`src/rtl/fft_frame_loader.sv`:
```
// fft_frame_loader: serial-to-frame input stage for the 8-point FFT core.
// Samples arrive over valid/ready and are gathered into a ping-pong pair of
// 8-word banks. A full bank is shown on x0..x7 until frame_ack consumes it.
// An in_sof on a mid-frame accept drops the partial frame and restarts at
// index 0.
// Optional feature macro: FFT_LOADER_STATS_EN builds the frame/drop counters.
// When the macro is undefined, both counter ports are tied to zero.
module fft_frame_loader #(
    parameter int DATA_W = 32
) (
    input  logic              clk,
    input  logic              rst,
    input  logic              in_valid,
    output logic              in_ready,
    input  logic [DATA_W-1:0] in_data,
    input  logic              in_sof,
    output logic [DATA_W-1:0] x0,
    output logic [DATA_W-1:0] x1,
    output logic [DATA_W-1:0] x2,
    output logic [DATA_W-1:0] x3,
    output logic [DATA_W-1:0] x4,
    output logic [DATA_W-1:0] x5,
    output logic [DATA_W-1:0] x6,
    output logic [DATA_W-1:0] x7,
    output logic              frame_valid,
    input  logic              frame_ack,
    output logic              misalign,
    output logic [15:0]       frame_cnt,
    output logic [15:0]       drop_cnt
);

    logic [1:0][7:0][DATA_W-1:0] mem;
    logic       wr_bank;
    logic       rd_bank;
    logic [2:0] wr_ptr;
    logic [1:0] bank_full;
    logic [1:0] bank_full_nxt;

    logic accept;
    logic realign;
    logic last;
    logic ack;

    // in_ready and frame_valid depend only on flops.
    assign in_ready    = !bank_full[wr_bank];
    assign frame_valid = bank_full[rd_bank];

    assign accept  = in_valid & in_ready;
    assign realign = accept & in_sof & (wr_ptr != 3'd0);
    assign last    = accept & !realign & (wr_ptr == 3'd7);
    assign ack     = frame_ack & bank_full[rd_bank];

    assign x0 = mem[rd_bank][0];
    assign x1 = mem[rd_bank][1];
    assign x2 = mem[rd_bank][2];
    assign x3 = mem[rd_bank][3];
    assign x4 = mem[rd_bank][4];
    assign x5 = mem[rd_bank][5];
    assign x6 = mem[rd_bank][6];
    assign x7 = mem[rd_bank][7];

    // Fill/drain flags. An accept needs the write bank empty, and an ack needs
    // the read bank full. A completion and an ack in the same cycle therefore
    // always hit different banks, so both updates can apply together.
    always_comb begin
        bank_full_nxt = bank_full;
        if (last)
            bank_full_nxt[wr_bank] = 1'b1;
        if (ack)
            bank_full_nxt[rd_bank] = 1'b0;
    end

    // Bank storage, pointers and the misalign pulse.
    always_ff @(posedge clk or posedge rst) begin
        if (rst) begin
            mem       <= '0;
            wr_bank   <= 1'b0;
            rd_bank   <= 1'b0;
            wr_ptr    <= 3'd0;
            bank_full <= 2'b00;
            misalign  <= 1'b0;
        end else begin
            bank_full <= bank_full_nxt;
            misalign  <= realign;
            if (accept)
                mem[wr_bank][realign ? 3'd0 : wr_ptr] <= in_data;
            if (realign)
                wr_ptr <= 3'd1;
            else if (accept)
                wr_ptr <= wr_ptr + 3'd1;   // the pointer wraps from 7 to 0 on its own
            if (last)
                wr_bank <= ~wr_bank;
            if (ack)
                rd_bank <= ~rd_bank;
        end
    end

`ifdef FFT_LOADER_STATS_EN
    // Statistics counters. They are 16 bits wide and wrap freely.
    always_ff @(posedge clk or posedge rst) begin
        if (rst) begin
            frame_cnt <= 16'd0;
            drop_cnt  <= 16'd0;
        end else begin
            if (last)
                frame_cnt <= frame_cnt + 16'd1;
            if (realign)
                drop_cnt <= drop_cnt + 16'd1;
        end
    end
`else
    assign frame_cnt = 16'd0;
    assign drop_cnt  = 16'd0;
`endif

endmodule

```
`config.mk`:
```
export PLATFORM = asap7
export DESIGN_NAME = fft_frame_loader
export DESIGN_NICKNAME = d
export VERILOG_FILES = /design/src/rtl/fft_frame_loader.sv
export SDC_FILE = /design/constraint.sdc
export NUM_CORES = 1
export LEC_CHECK = 0
export BUFFER_PORTS_ARGS = -buffer_cell BUFx2_ASAP7_75t_R
export CAP_MARGIN = 25
export CELL_PAD_IN_SITES_DETAIL_PLACEMENT = 0
export CELL_PAD_IN_SITES_GLOBAL_PLACEMENT = 1
export CORE_MARGIN = 1.5
export CORE_UTILIZATION = 48
export CORNER = WC
export DETAILED_ROUTE_END_ITERATION = 8
export PLACE_DENSITY = 0.8
export SLEW_MARGIN = 20
export SYNTH_ARGS = -nofsm -noshare
export SYNTH_HDL_FRONTEND = slang
export SYNTH_SLANG_ARGS = --single-unit
```
`constraint.sdc`:
```
# times in ps, capacitances in fF
create_clock -name clk -period 3210 [get_ports clk]
set_input_delay 160.5 -clock clk [delete_from_list [all_inputs] [get_ports clk]]
set_output_delay 160.5 -clock clk [all_outputs]
set_load 1 [all_outputs]
```
Word-level counts from Yosys, hierarchy flattened
Index checks and enable logic that the tools add are counted.

Add/subtract/negate cells: 1. Magnitude comparators: 6. Eq/ne operators: 1. Muxes and demuxes: 20. Bitwise operators: 11. Reduce and logical (&&, ||, !) cells: 7.

Operators with widths (number): 256-bit 2-to-1 mux (3); 512-bit bitwise mux (1); 256-bit demux with 1-bit select (1); 32-bit demux with 3-bit select (1); 32-bit 2-to-1 mux (1); 3-bit 2-to-1 mux (3); 1-bit bitwise AND (6); 1-bit 2-to-1 mux (6); 1-bit by 2-bit < comparator with 1-bit output (second input constant) (2); 3-bit by 4-bit < comparator with 1-bit output (second input constant) (1); 2-bit 2-to-1 mux (2); 3-bit by 1-bit adder with 3-bit output (second input constant) (1); 3-bit == test (second input constant) (1); 3-bit by 1-bit >= comparator with 1-bit output (second input constant) (1); 1-bit logical AND (3); 3-bit nonzero test (1); 2-bit bitwise AND (1); 1-bit demux with 1-bit select (2); 1-bit >= comparator (second input constant) (2); 1-bit zero test (2); 1-bit inverter (2); 2-bit inverter (1); 2-bit OR (1); 2-bit nonzero test (1).

Register bits: 520. Bits of input ports: 37.

Depth between registers and ports, before layout
Gate-level depths: netlist of the first run.

Word-level depth: 14. Mapped depth: 7. Mapped depth without buffers: 4.

Worst setup path after synthesis of the first run
OpenSTA, ideal clock, no wires.

Path kind: input to register. Start point: input in_valid. End point: register mem[167] in the netlist's numbering. Arrival time: 447.1 ps. Data required time: 3175.9 ps. Path slack: 2728.7 ps. Stages on the path: 7. Path buffers: 3. Path through: BUFx3 -> NAND3x1 -> OR5x1 -> BUFx3 -> BUFx3 -> NAND2x1 -> OA21x2.

Cells in the longest elaborated chain, start to end: 11.

RTL lines: from (decl) (line 13) `input logic in_valid,`; 1-bit bitwise AND * (line 48) `assign accept = in_valid & in_ready;`; 1-bit bitwise AND (2 in series) (line 49) `assign realign = accept & in_sof & (wr_ptr != 3'd0);`; 3-bit 2-to-1 mux (line 86) `mem[wr_bank][realign ? 3'd0 : wr_ptr] <= in_data;`; 3-bit by 4-bit < comparator with 1-bit output (not written as such) or 3-bit by 1-bit >= comparator with 1-bit output (tied branches) (line 86); 1-bit logical AND (not written as such) (line 86); 32-bit 2-to-1 mux (line 86); 32-bit demux with 3-bit select (line 86); 256-bit 2-to-1 mux (line 86); 256-bit demux with 1-bit select (line 86); 512-bit bitwise mux (line 86); to (signal, indexed assignment) (line 86); to (decl) (line 32) `logic [1:0][7:0][DATA_W-1:0] mem;`.

Mark *: on every way between the ends. The rest lies on a longest branch, timed or not. A chain may end at the register's enable or synchronous reset.

Worst setup path in the final report of the first run
Start point: register rd_bank. End point: output x4[20].

Cells in the longest elaborated chain, start to end: 2.

RTL lines: from (decl) (line 34) `logic rd_bank;`; from (signal assigned) (line 94) `rd_bank <= ~rd_bank;`; 256-bit 2-to-1 mux (2 in series); to (decl) (line 21) `output logic [DATA_W-1:0] x4,`.

No other way between the ends. The select of a mux whose other input is x is not followed.

==> run summary, run 1 <==
Flop-to-flop setup slack: 2492 ps
Hold Crit Class: in2async
First-pass GRT wire length: 13.3 mm
# hold bufs at CTS: 0
Post-synthesis sequential area ratio: 52.1%
Total Power: 714 µW
Clock power share: 15.7%
TritonCTS Buffers: 30
I/O Pins: 328
Post-route ant nets: 0
Internal: 473 µW
Critical Path AT: 889 ps
Chip width: 31.1 µm
Die H: 31.1 µm
Clk buf depth: 3
Cells after Synth: 2568
GRT Util Overall: 10.6%
Max Cap Violations: 0
Syn avg cell area: 0.147 µm²
Overflow after GRT: 0
Seq cells post-synth: 520
Yosys cell types: 27
RSZ-0062 raised after global routing: no
Leak: 4.27 µW
Sequential share of power: 39.3%
Critical path type: reg2out
CP Max Fanout: 80
Buffers plus inverters on the worst setup path: 5
Clock Skew: 16.1 ps
PortBufs: 295
Grt M4 use: 2.58%
Worst-Margin Slew: 240 ps
Comb pwr share: 45.0%
Yosys top cell by area: DFFASRHQNx1
Worst endpoint required time: 3050 ps
Final Hold Viols: 0
Net Sw Frac: 33.2%
Final max-slew violation count: 0
Critical path's most frequent cell: BUFx5
Relative slew slack: 25.1%
GR Util M3: 21.7%
CP Cell Sequence: BUFx5 > BUFx16f > BUFx5 > BUFx3 > OA21x2 > BUFx2
Initial Util: 48.5%
# diodes: 0
Count leader, synth: OA21x2
Routed len/inst: 2.49 µm
HPWL Detailed: 5.74 mm
FMAX: 953 MHz
Tcrit/Tclk final: 32.7%
Area grow syn2layout: 13.9%
Peak VDD IR: 0.688 mV
Tmin final: 1050 ps
R2r startpoint: wr_ptr[0]$_DFFE_PP0P_
Setup crit end kind: primary output
Final layout net count: 3281
Vias: 26000
# fillers: 4107
R2r worst-path depth: 6
Routability congestion estimate: 0.543
Main synth FF type: DFFASRHQNx1
Core area: 779 µm²
Clock latency on the worst-skew pair: 148 ps
Share of cells above drive strength 1: 37.2%
Status: finished clean
Sw power: 237 µW
Pwr/cell area: 1660 nW/µm²
Vias in the first global route: 22900
Largest net degree at the start of global routing: 95
Drt initial violations: 520
Drc violations: 0
Clk sinks: 520
Num rows: 103
Post-CTS resize count: 0
Post-synth top cells: OA21x2 (707), DFFASRHQNx1 (520), NAND2x1 (520)
Vias per cell: 7.38
Reg2reg end: mem[342]$_DFFE_PP0P_
GR peak layer: M2
Final setup violation count: 0
Routed Wire Length: 8.77 mm
Netlist Area Pre-Place: 378 µm²
Setup Fix Bufs, Post-CTS: 0
DRT Pass-1 Iters: 4
CTS clk-pin slew, worst paths: 24 ps
Ys Warns: 1
Setup TNS: 0 ps
Crit path launch type: flip-flop
Full die area: 966 µm²
M2 Resource Use GR: 25.7%
Fraction of registers with async set/reset: 100%
Synth top area share: 52.1%
H-tree Lvls: 1
CTS tree: built
Synth top area cells: DFFASRHQNx1 (52%), OA21x2 (19%), NAND2x1 (12%), BUFx2 (4.0%), OR3x1 (3.8%)
Critical path's top delay family: buffers and inverters
CP max stage cell: DFFASRHQNx1
CP peak stage delay: 174 ps
Root Buffer: BUFx8
cell usage in the layout, fill, tap and decap left out, types with 3 or more instances in the layout:
master / n
OR3x1: 165
BUFx5: 14
OR2x2: 33
INVx4: 10
AND2x2: 65
NAND3x1: 3
AO21x1: 3
INVx1: 201
BUFx3: 8
AOI21x1: 65
TIELOx1: 32
INVx3: 8
OR5x1: 4
OA21x2: 707
OR4x1: 6
NAND2x1: 520
BUFx2: 310
BUFx10: 7
TIEHIx1: 520
BUFx8: 5
DFFASRHQNx1: 520
BUFx6f: 5
BUFx16f: 35
NOR2x1: 6
cells by family after synthesis:
group | share of synthesized area (%)
simple gates | 18.8
compound gates | 21.4
flops | 52.1
buf+inv | 7.67
other cells | 0.0231
xor+xnor | 0.0424
power by group through the flow:
stage,Sequential (µW),Clock (µW),Combinational (µW)
CTS,281,113,319
floorplan,285,0,244
global route,284,118,339
detailed placement,284,0,317
finish,281,112,321
global placement,283,0,315
worst reg2reg max path: stages (launching register included):
cell and delay (ps):
DFFASRHQNx1 148, INVx1 68, OR3x1 75, BUFx3 87, NOR2x1 142, BUFx2 102, OA21x2 58
worst max-delay path by stage:
stage | cells after the start | slack (ps) | to | start
finish | 6 | 2160 | x4[20] | rd_bank$_DFFE_PP0P_
global route | 6 | 2120 | x4[20] | rd_bank$_DFFE_PP0P_
CTS | 5 | 2113 | x4[20] | rd_bank$_DFFE_PP0P_
detailed placement | 5 | 2271 | x4[20] | rd_bank$_DFFE_PP0P_
global placement | 5 | 2288 | x5[21] | rd_bank$_DFFE_PP0P_
floorplan | 1 | 494 | bank_full[0]$_DFF_PP0_ | rst
sequential cells by signal, indices dropped and copies added (netlist names):
name and cells:
mem 512, wr_ptr 3, bank_full 2, misalign 1
rd_bank 1, wr_bank 1
routing by layer:
layer | share of wire (%) | routed length (µm)
M2 | 37 | 3210
M3 | 50 | 4360
M4 | 11 | 973
M5 | 2.5 | 223
M6 | 0 | 0
M7 | 0 | 0
stage by stage:
| step | instance area [µm²] | utilization [%] | instances | setup slack (ps) | hold WS [ps] |
|---|---|---|---|---|---|
| after floorplan | 402 | - | 3118 | 494 | 97.6 |
| after global placement | 415 | 53.3 | 3457 | 2288 | 101 |
| after detailed placement | 415 | 53.3 | 3457 | 2271 | 100 |
| after CTS | 428 | 54.9 | 3513 | 2113 | 45.2 |
| after global routing | 431 | 55.3 | 3526 | 2120 | 41.0 |
| final | 431 | 55.3 | 3526 | 2160 | 46.3 |
final cells by class:
class / count / area, µm² / share of cell area [%]
clock buffers: 38 / 10.7 / 2.49
clock inverters: 18 / 1.49 / 0.345
inverters: 203 / 8.97 / 2.08
multi-input cells: 1589 / 152 / 35.3
flip-flops and latches: 520 / 197 / 45.8
well taps: 258 / 7.52 / 1.75
tie cells: 552 / 24.1 / 5.61
repair buffers: 348 / 28.7 / 6.66
Note: power is estimated with default switching activity, not from simulation.
==> run 2, diff against run 1 <==
- CORE_UTILIZATION: 48 -> 44
- PLACE_DENSITY: 0.8 -> 0.77
- clock period: 3210 -> 940 ps (I/O delays scaled with it)
==> run 2 against run 1 <==
Largest cell class unchanged. Hold slack worse by 40 ps. Register-to-register slack lost 2200 ps. First-iteration DRC count down 3.3%. Utilization decreased by 3.7 points. Flip-flop and latch count unchanged. Critical path type is now reg2reg. Sequential share of layout area fell by 0.97 points. Die area up 8.2%.
==> run summary, run 2 (synthesis results as in run 1) <==
Hold Path Sink: mem[133]$_DFFE_PP0P_
Core area: 853 µm²
Worst endpoint required time: 1047 ps
Vias in the first global route: 23400
Hold Crit Class: in2reg
R2r worst-path depth: 6
Biggest register: mem
First-pass GRT wire length: 14.1 mm
Routed Wire Length: 9.52 mm
Pwr/cell area: 5600 nW/µm²
Root Buffer: BUFx8
Tmin final: 692 ps
RSZ-0062 raised after global routing: no
Largest net degree at the start of global routing: 103
Post-route ant nets: 0
CP Max Fanout: 46
Final layout net count: 3375
Top flop regs: mem (512), wr_ptr (3), bank_full (2)
Peak VDD IR: 2.45 mV
CTS clk-pin slew, worst paths: 25 ps
DRT Pass-1 Iters: 4
# hold bufs at CTS: 83
Tcrit/Tclk final: 73.6%
Reg2reg end: mem[446]$_DFFE_PP0P_
HP Start: in_data[5]
Clk buf depth: 3
Max Cap Violations: 0
Critical path type: reg2reg
Flop-to-flop setup slack: 248 ps
Die H: 32.3 µm
Num rows: 108
Final max-slew violation count: 0
# fillers: 4424
Non-Filler Instances: 3631
Clock Skew: 18.3 ps
Vias: 26700
Vias per cell: 7.36
Setup crit end kind: flip-flop
Leak: 4.42 µW
TritonCTS Buffers: 30
GRT Util Overall: 10.6%
Setup Fix Bufs, Post-CTS: 0
Final Hold Viols: 0
Initial Util: 44.3%
WHS Path Cells: 3
R2r startpoint: bank_full[1]$_DFF_PP0_
# diodes: 0
PortBufs: 295
I/O Pins: 328
Setup TNS: 0 ps
FMAX: 1450 MHz
Clock latency on the worst-skew pair: 149 ps
Chip width: 32.3 µm
Area grow syn2layout: 16.3%
Clk sinks: 520
Drc violations: 0
Full die area: 1040 µm²
Placed Cells incl. Taps: 3473
CTS tree: built
Drt initial violations: 503
Final Util: 51.6%
Total Power: 2460 µW
Relative slew slack: 24.0%
Overflow after GRT: 0
Leading cell type in the layout, fill and taps excluded: OA21x2
Share of cells above drive strength 1: 38.9%
Final setup violation count: 0
Max reg flops: 512
Crit path launch type: flip-flop
Critical Path AT: 799 ps
Status: finished clean
Routed len/inst: 2.62 µm
Commonest non-fill, non-tap cells in the layout: OA21x2 (707), NAND2x1 (520), DFFASRHQNx1 (520), TIEHIx1 (520), BUFx2 (405)
H-tree Lvls: 1
Worst-Margin Slew: 243 ps
Routability congestion estimate: 0.610
HPWL Detailed: 6.05 mm
-- run 2: cell types whose count changed in the layout (fill, tap and decap cells not counted), moves of 5 or more --
cell / change
BUFx2: +95
INVx4: -7
BUFx12f: +5
INVx3: -5
-- run 2: critical path, stage by stage (launching register included) --
cell         delay (ps)
DFFASRHQNx1         110
INVx1                51
OR4x1               128
BUFx6f               74
NOR2x1               78
BUFx2               114
OA21x2               59
-- run 2: worst max-delay path by stage --
stage | startpoint | to | slack [ps] | cells after the start
floorplan | rst | bank_full[0]$_DFF_PP0_ | 58 | 1
CTS | rd_bank$_DFFE_PP0P_ | x7[31] | 200 | 5
global route | bank_full[1]$_DFF_PP0_ | mem[418]$_DFFE_PP0P_ | 227 | 6
global placement | wr_ptr[2]$_DFFE_PP0P_ | mem[421]$_DFFE_PP0P_ | 292 | 5
finish | bank_full[1]$_DFF_PP0_ | mem[446]$_DFFE_PP0P_ | 248 | 6
detailed placement | wr_ptr[2]$_DFFE_PP0P_ | mem[418]$_DFFE_PP0P_ | 279 | 5
-- run 2: metal layers --
layer | GRT usage [%] | wire length (µm) | vias up
M6 | 0 | 0 | 2
M4 | 2.07 | 949 | 254
M1 | - | - | 9240
M5 | 1.60 | 236 | 4
M2 | 25.7 | 3540 | 15400
M3 | 22.5 | 4790 | 1787
M7 | 0 | 1 | -
-- run 2: stage by stage --
stage          hold WS [ps]  setup slack [ps]  area, µm²
6_report               6.42               248        440
5_1_grt               0.509               227        440
4_1_cts             0.00884               200        435
3_5_place_dp           85.9               279        416
3_3_place_gp           82.1               292        416
2_1_floorplan          61.8              57.6        402
-- run 2: layout make-up --
cell class | count | area, µm² | area share [%]
clock buffers | 47 | 12.0 | 2.72
inverters | 203 | 9.07 | 2.06
multi-input cells | 1589 | 152 | 34.6
clock inverters | 7 | 0.846 | 0.192
repair buffers | 442 | 36.9 | 8.39
tie cells | 552 | 24.1 | 5.49
flip-flops and latches | 520 | 197 | 44.8
well taps | 271 | 7.90 | 1.80
-- run 2: power by group --
part	switching, µW	total, µW	internal [µW]	leakage [µW]
Combinational	515	1120	600	2.72
Sequential	123	953	828	1.43
Clock	181	393	212	0.266
Total	819	2460	1640	4.42
==> run 3, diff against run 2 <==
- CORE_UTILIZATION: 44 -> 48
- PLACE_DENSITY: 0.77 -> 0.8
- clock period: 940 -> 640 ps (I/O delays scaled with it)
==> run 3 against run 2 <==
Critical path depth unchanged. Worst setup slack got worse by 220 ps. Non-clock buffer count increased by 29. Sequential share of layout area about the same. Highest routed layer is now M5.
==> run summary, run 3 (synthesis results as in run 1) <==
Routability congestion estimate: 0.548
# fillers: 4155
FMAX: 1640 MHz
DRT Pass-1 Iters: 5
Full die area: 966 µm²
Final Util: 56.5%
Internal: 2370 µW
Initial Util: 48.5%
Area grow syn2layout: 16.3%
Drt initial violations: 620
Pwr/cell area: 8130 nW/µm²
Clk sinks: 520
Overflow after GRT: 0
Leak: 4.39 µW
Sequential share of power: 39.1%
Top flop regs: mem (512), wr_ptr (3), bank_full (2)
Placed Cells incl. Taps: 3478
H-tree Lvls: 1
Final Hold Slack: 11.6 ps
Non-Filler Instances: 3649
Max reg flops: 512
Relative slew slack: 18.9%
Clk buf depth: 3
Core area: 779 µm²
Final Hold Viols: 0
Share of cells above drive strength 1: 39.5%
Tcrit/Tclk final: 95.4%
Largest net degree at the start of global routing: 97
Final layout net count: 3404
Vias in the first global route: 23400
HPWL Detailed: 5.89 mm
Final max-slew violation count: 0
I/O Pins: 328
Register Area: 197 µm²
Clock power share: 15.7%
Post-route ant nets: 0
Setup TNS: 0 ps
Crit path launch type: flip-flop
Leading cell type in the layout, fill and taps excluded: OA21x2
Num rows: 103
Biggest register: mem
Worst-Margin Slew: 259 ps
Die H: 31.1 µm
Peak VDD IR: 3.45 mV
Max Cap Violations: 0
Critical Path AT: 578 ps
Total Power: 3580 µW
CP Max Fanout: 68
Commonest non-fill, non-tap cells in the layout: OA21x2 (707), NAND2x1 (520), DFFASRHQNx1 (520), TIEHIx1 (520), BUFx2 (434)
First-pass GRT wire length: 14.1 mm
Root Buffer: BUFx8
Clock Skew: 18.8 ps
Vias: 27000
Critical path type: reg2out
Multi-input logic area: 152 µm²
Hold Crit Class: in2reg
Vias per cell: 7.39
Clock latency on the worst-skew pair: 150 ps
Final setup violation count: 0
Worst endpoint required time: 608 ps
Sw power: 1210 µW
Comb pwr share: 45.2%
CTS tree: built
GRT Util Overall: 11.5%
PortBufs: 295
# diodes: 0
Chip width: 31.1 µm
Status: finished clean
Routed len/inst: 2.61 µm
TritonCTS Buffers: 30
Net Sw Frac: 33.7%
RSZ-0062 raised after global routing: no
CTS clk-pin slew, worst paths: 26 ps
Drc violations: 0
Setup crit end kind: primary output
Routed Wire Length: 9.52 mm
Tmin final: 610 ps
[run 3: metal layers]
layer	vias to the layer above	global-route usage, %	routed length (µm)
M1	9300	-	-
M2	15600	27.3	3350
M3	1834	24.4	4850
M4	250	2.71	1090
M5	0	1.55	228
M6	0	0	0
M7	-	0	0
[run 3: worst paths after layout]
kind / from / to / slack, ps / cells past startpoint
worst max-delay path: rd_bank$_DFFE_PP0P_ / x5[23] / 30 / 6
worst max register to register: wr_ptr[0]$_DFFE_PP0P_ / mem[205]$_DFFE_PP0P_ / 91 / 5
worst min register to register: mem[241]$_DFFE_PP0P_ / mem[241]$_DFFE_PP0P_ / 101 / 2
min in group asynchronous: rst / mem[245]$_DFFE_PP0P_ / 13 / 5
worst min-delay path: frame_ack / bank_full[0]$_DFF_PP0_ / 12 / 6
max in group asynchronous: rst / mem[253]$_DFFE_PP0P_ / 486 / 7
[run 3: stage by stage]
stage,area (µm²),worst slack (ps)
after global routing,440,14.3
after floorplan,402,115
after CTS,439,2.28
after global placement,418,120
after detailed placement,418,109
final,440,29.7
[run 3: what timing repair did]
action / 4_1_cts / 5_1_grt
hold buffers: 109 / 1
setup endpoints to repair: 0 / 74
endpoints found under the hold margin: 593 / 1
setup buffers: 0 / 2
[run 3: area by class of cell]
class / count / area share [%]
clock buffer: 37 / 2.39
clock inverter: 19 / 0.527
inverter: 203 / 2.11
multi-input combinational: 1589 / 34.6
sequential: 520 / 44.8
tap: 258 / 1.71
timing repair buffer: 471 / 8.42
tie: 552 / 5.49
[run 3: power by group through the flow]
| stage | Sequential [µW] | Combinational [µW] | Clock, µW |
|---|---|---|---|
| 5_1_grt | 1410 | 1700 | 588 |
| 2_1_floorplan | 1390 | 1220 | 0 |
| 3_5_place_dp | 1420 | 1590 | 0 |
| 4_1_cts | 1400 | 1620 | 566 |
| 6_report | 1400 | 1620 | 562 |
| 3_3_place_gp | 1410 | 1580 | 0 |
[run 3: critical path: stages, from the launching register on]
cell	delay, ps
DFFASRHQNx1	95
BUFx6f	42
BUFx6f	42
BUFx6f	54
NAND2x1	55
OA21x2	43
BUFx2	31
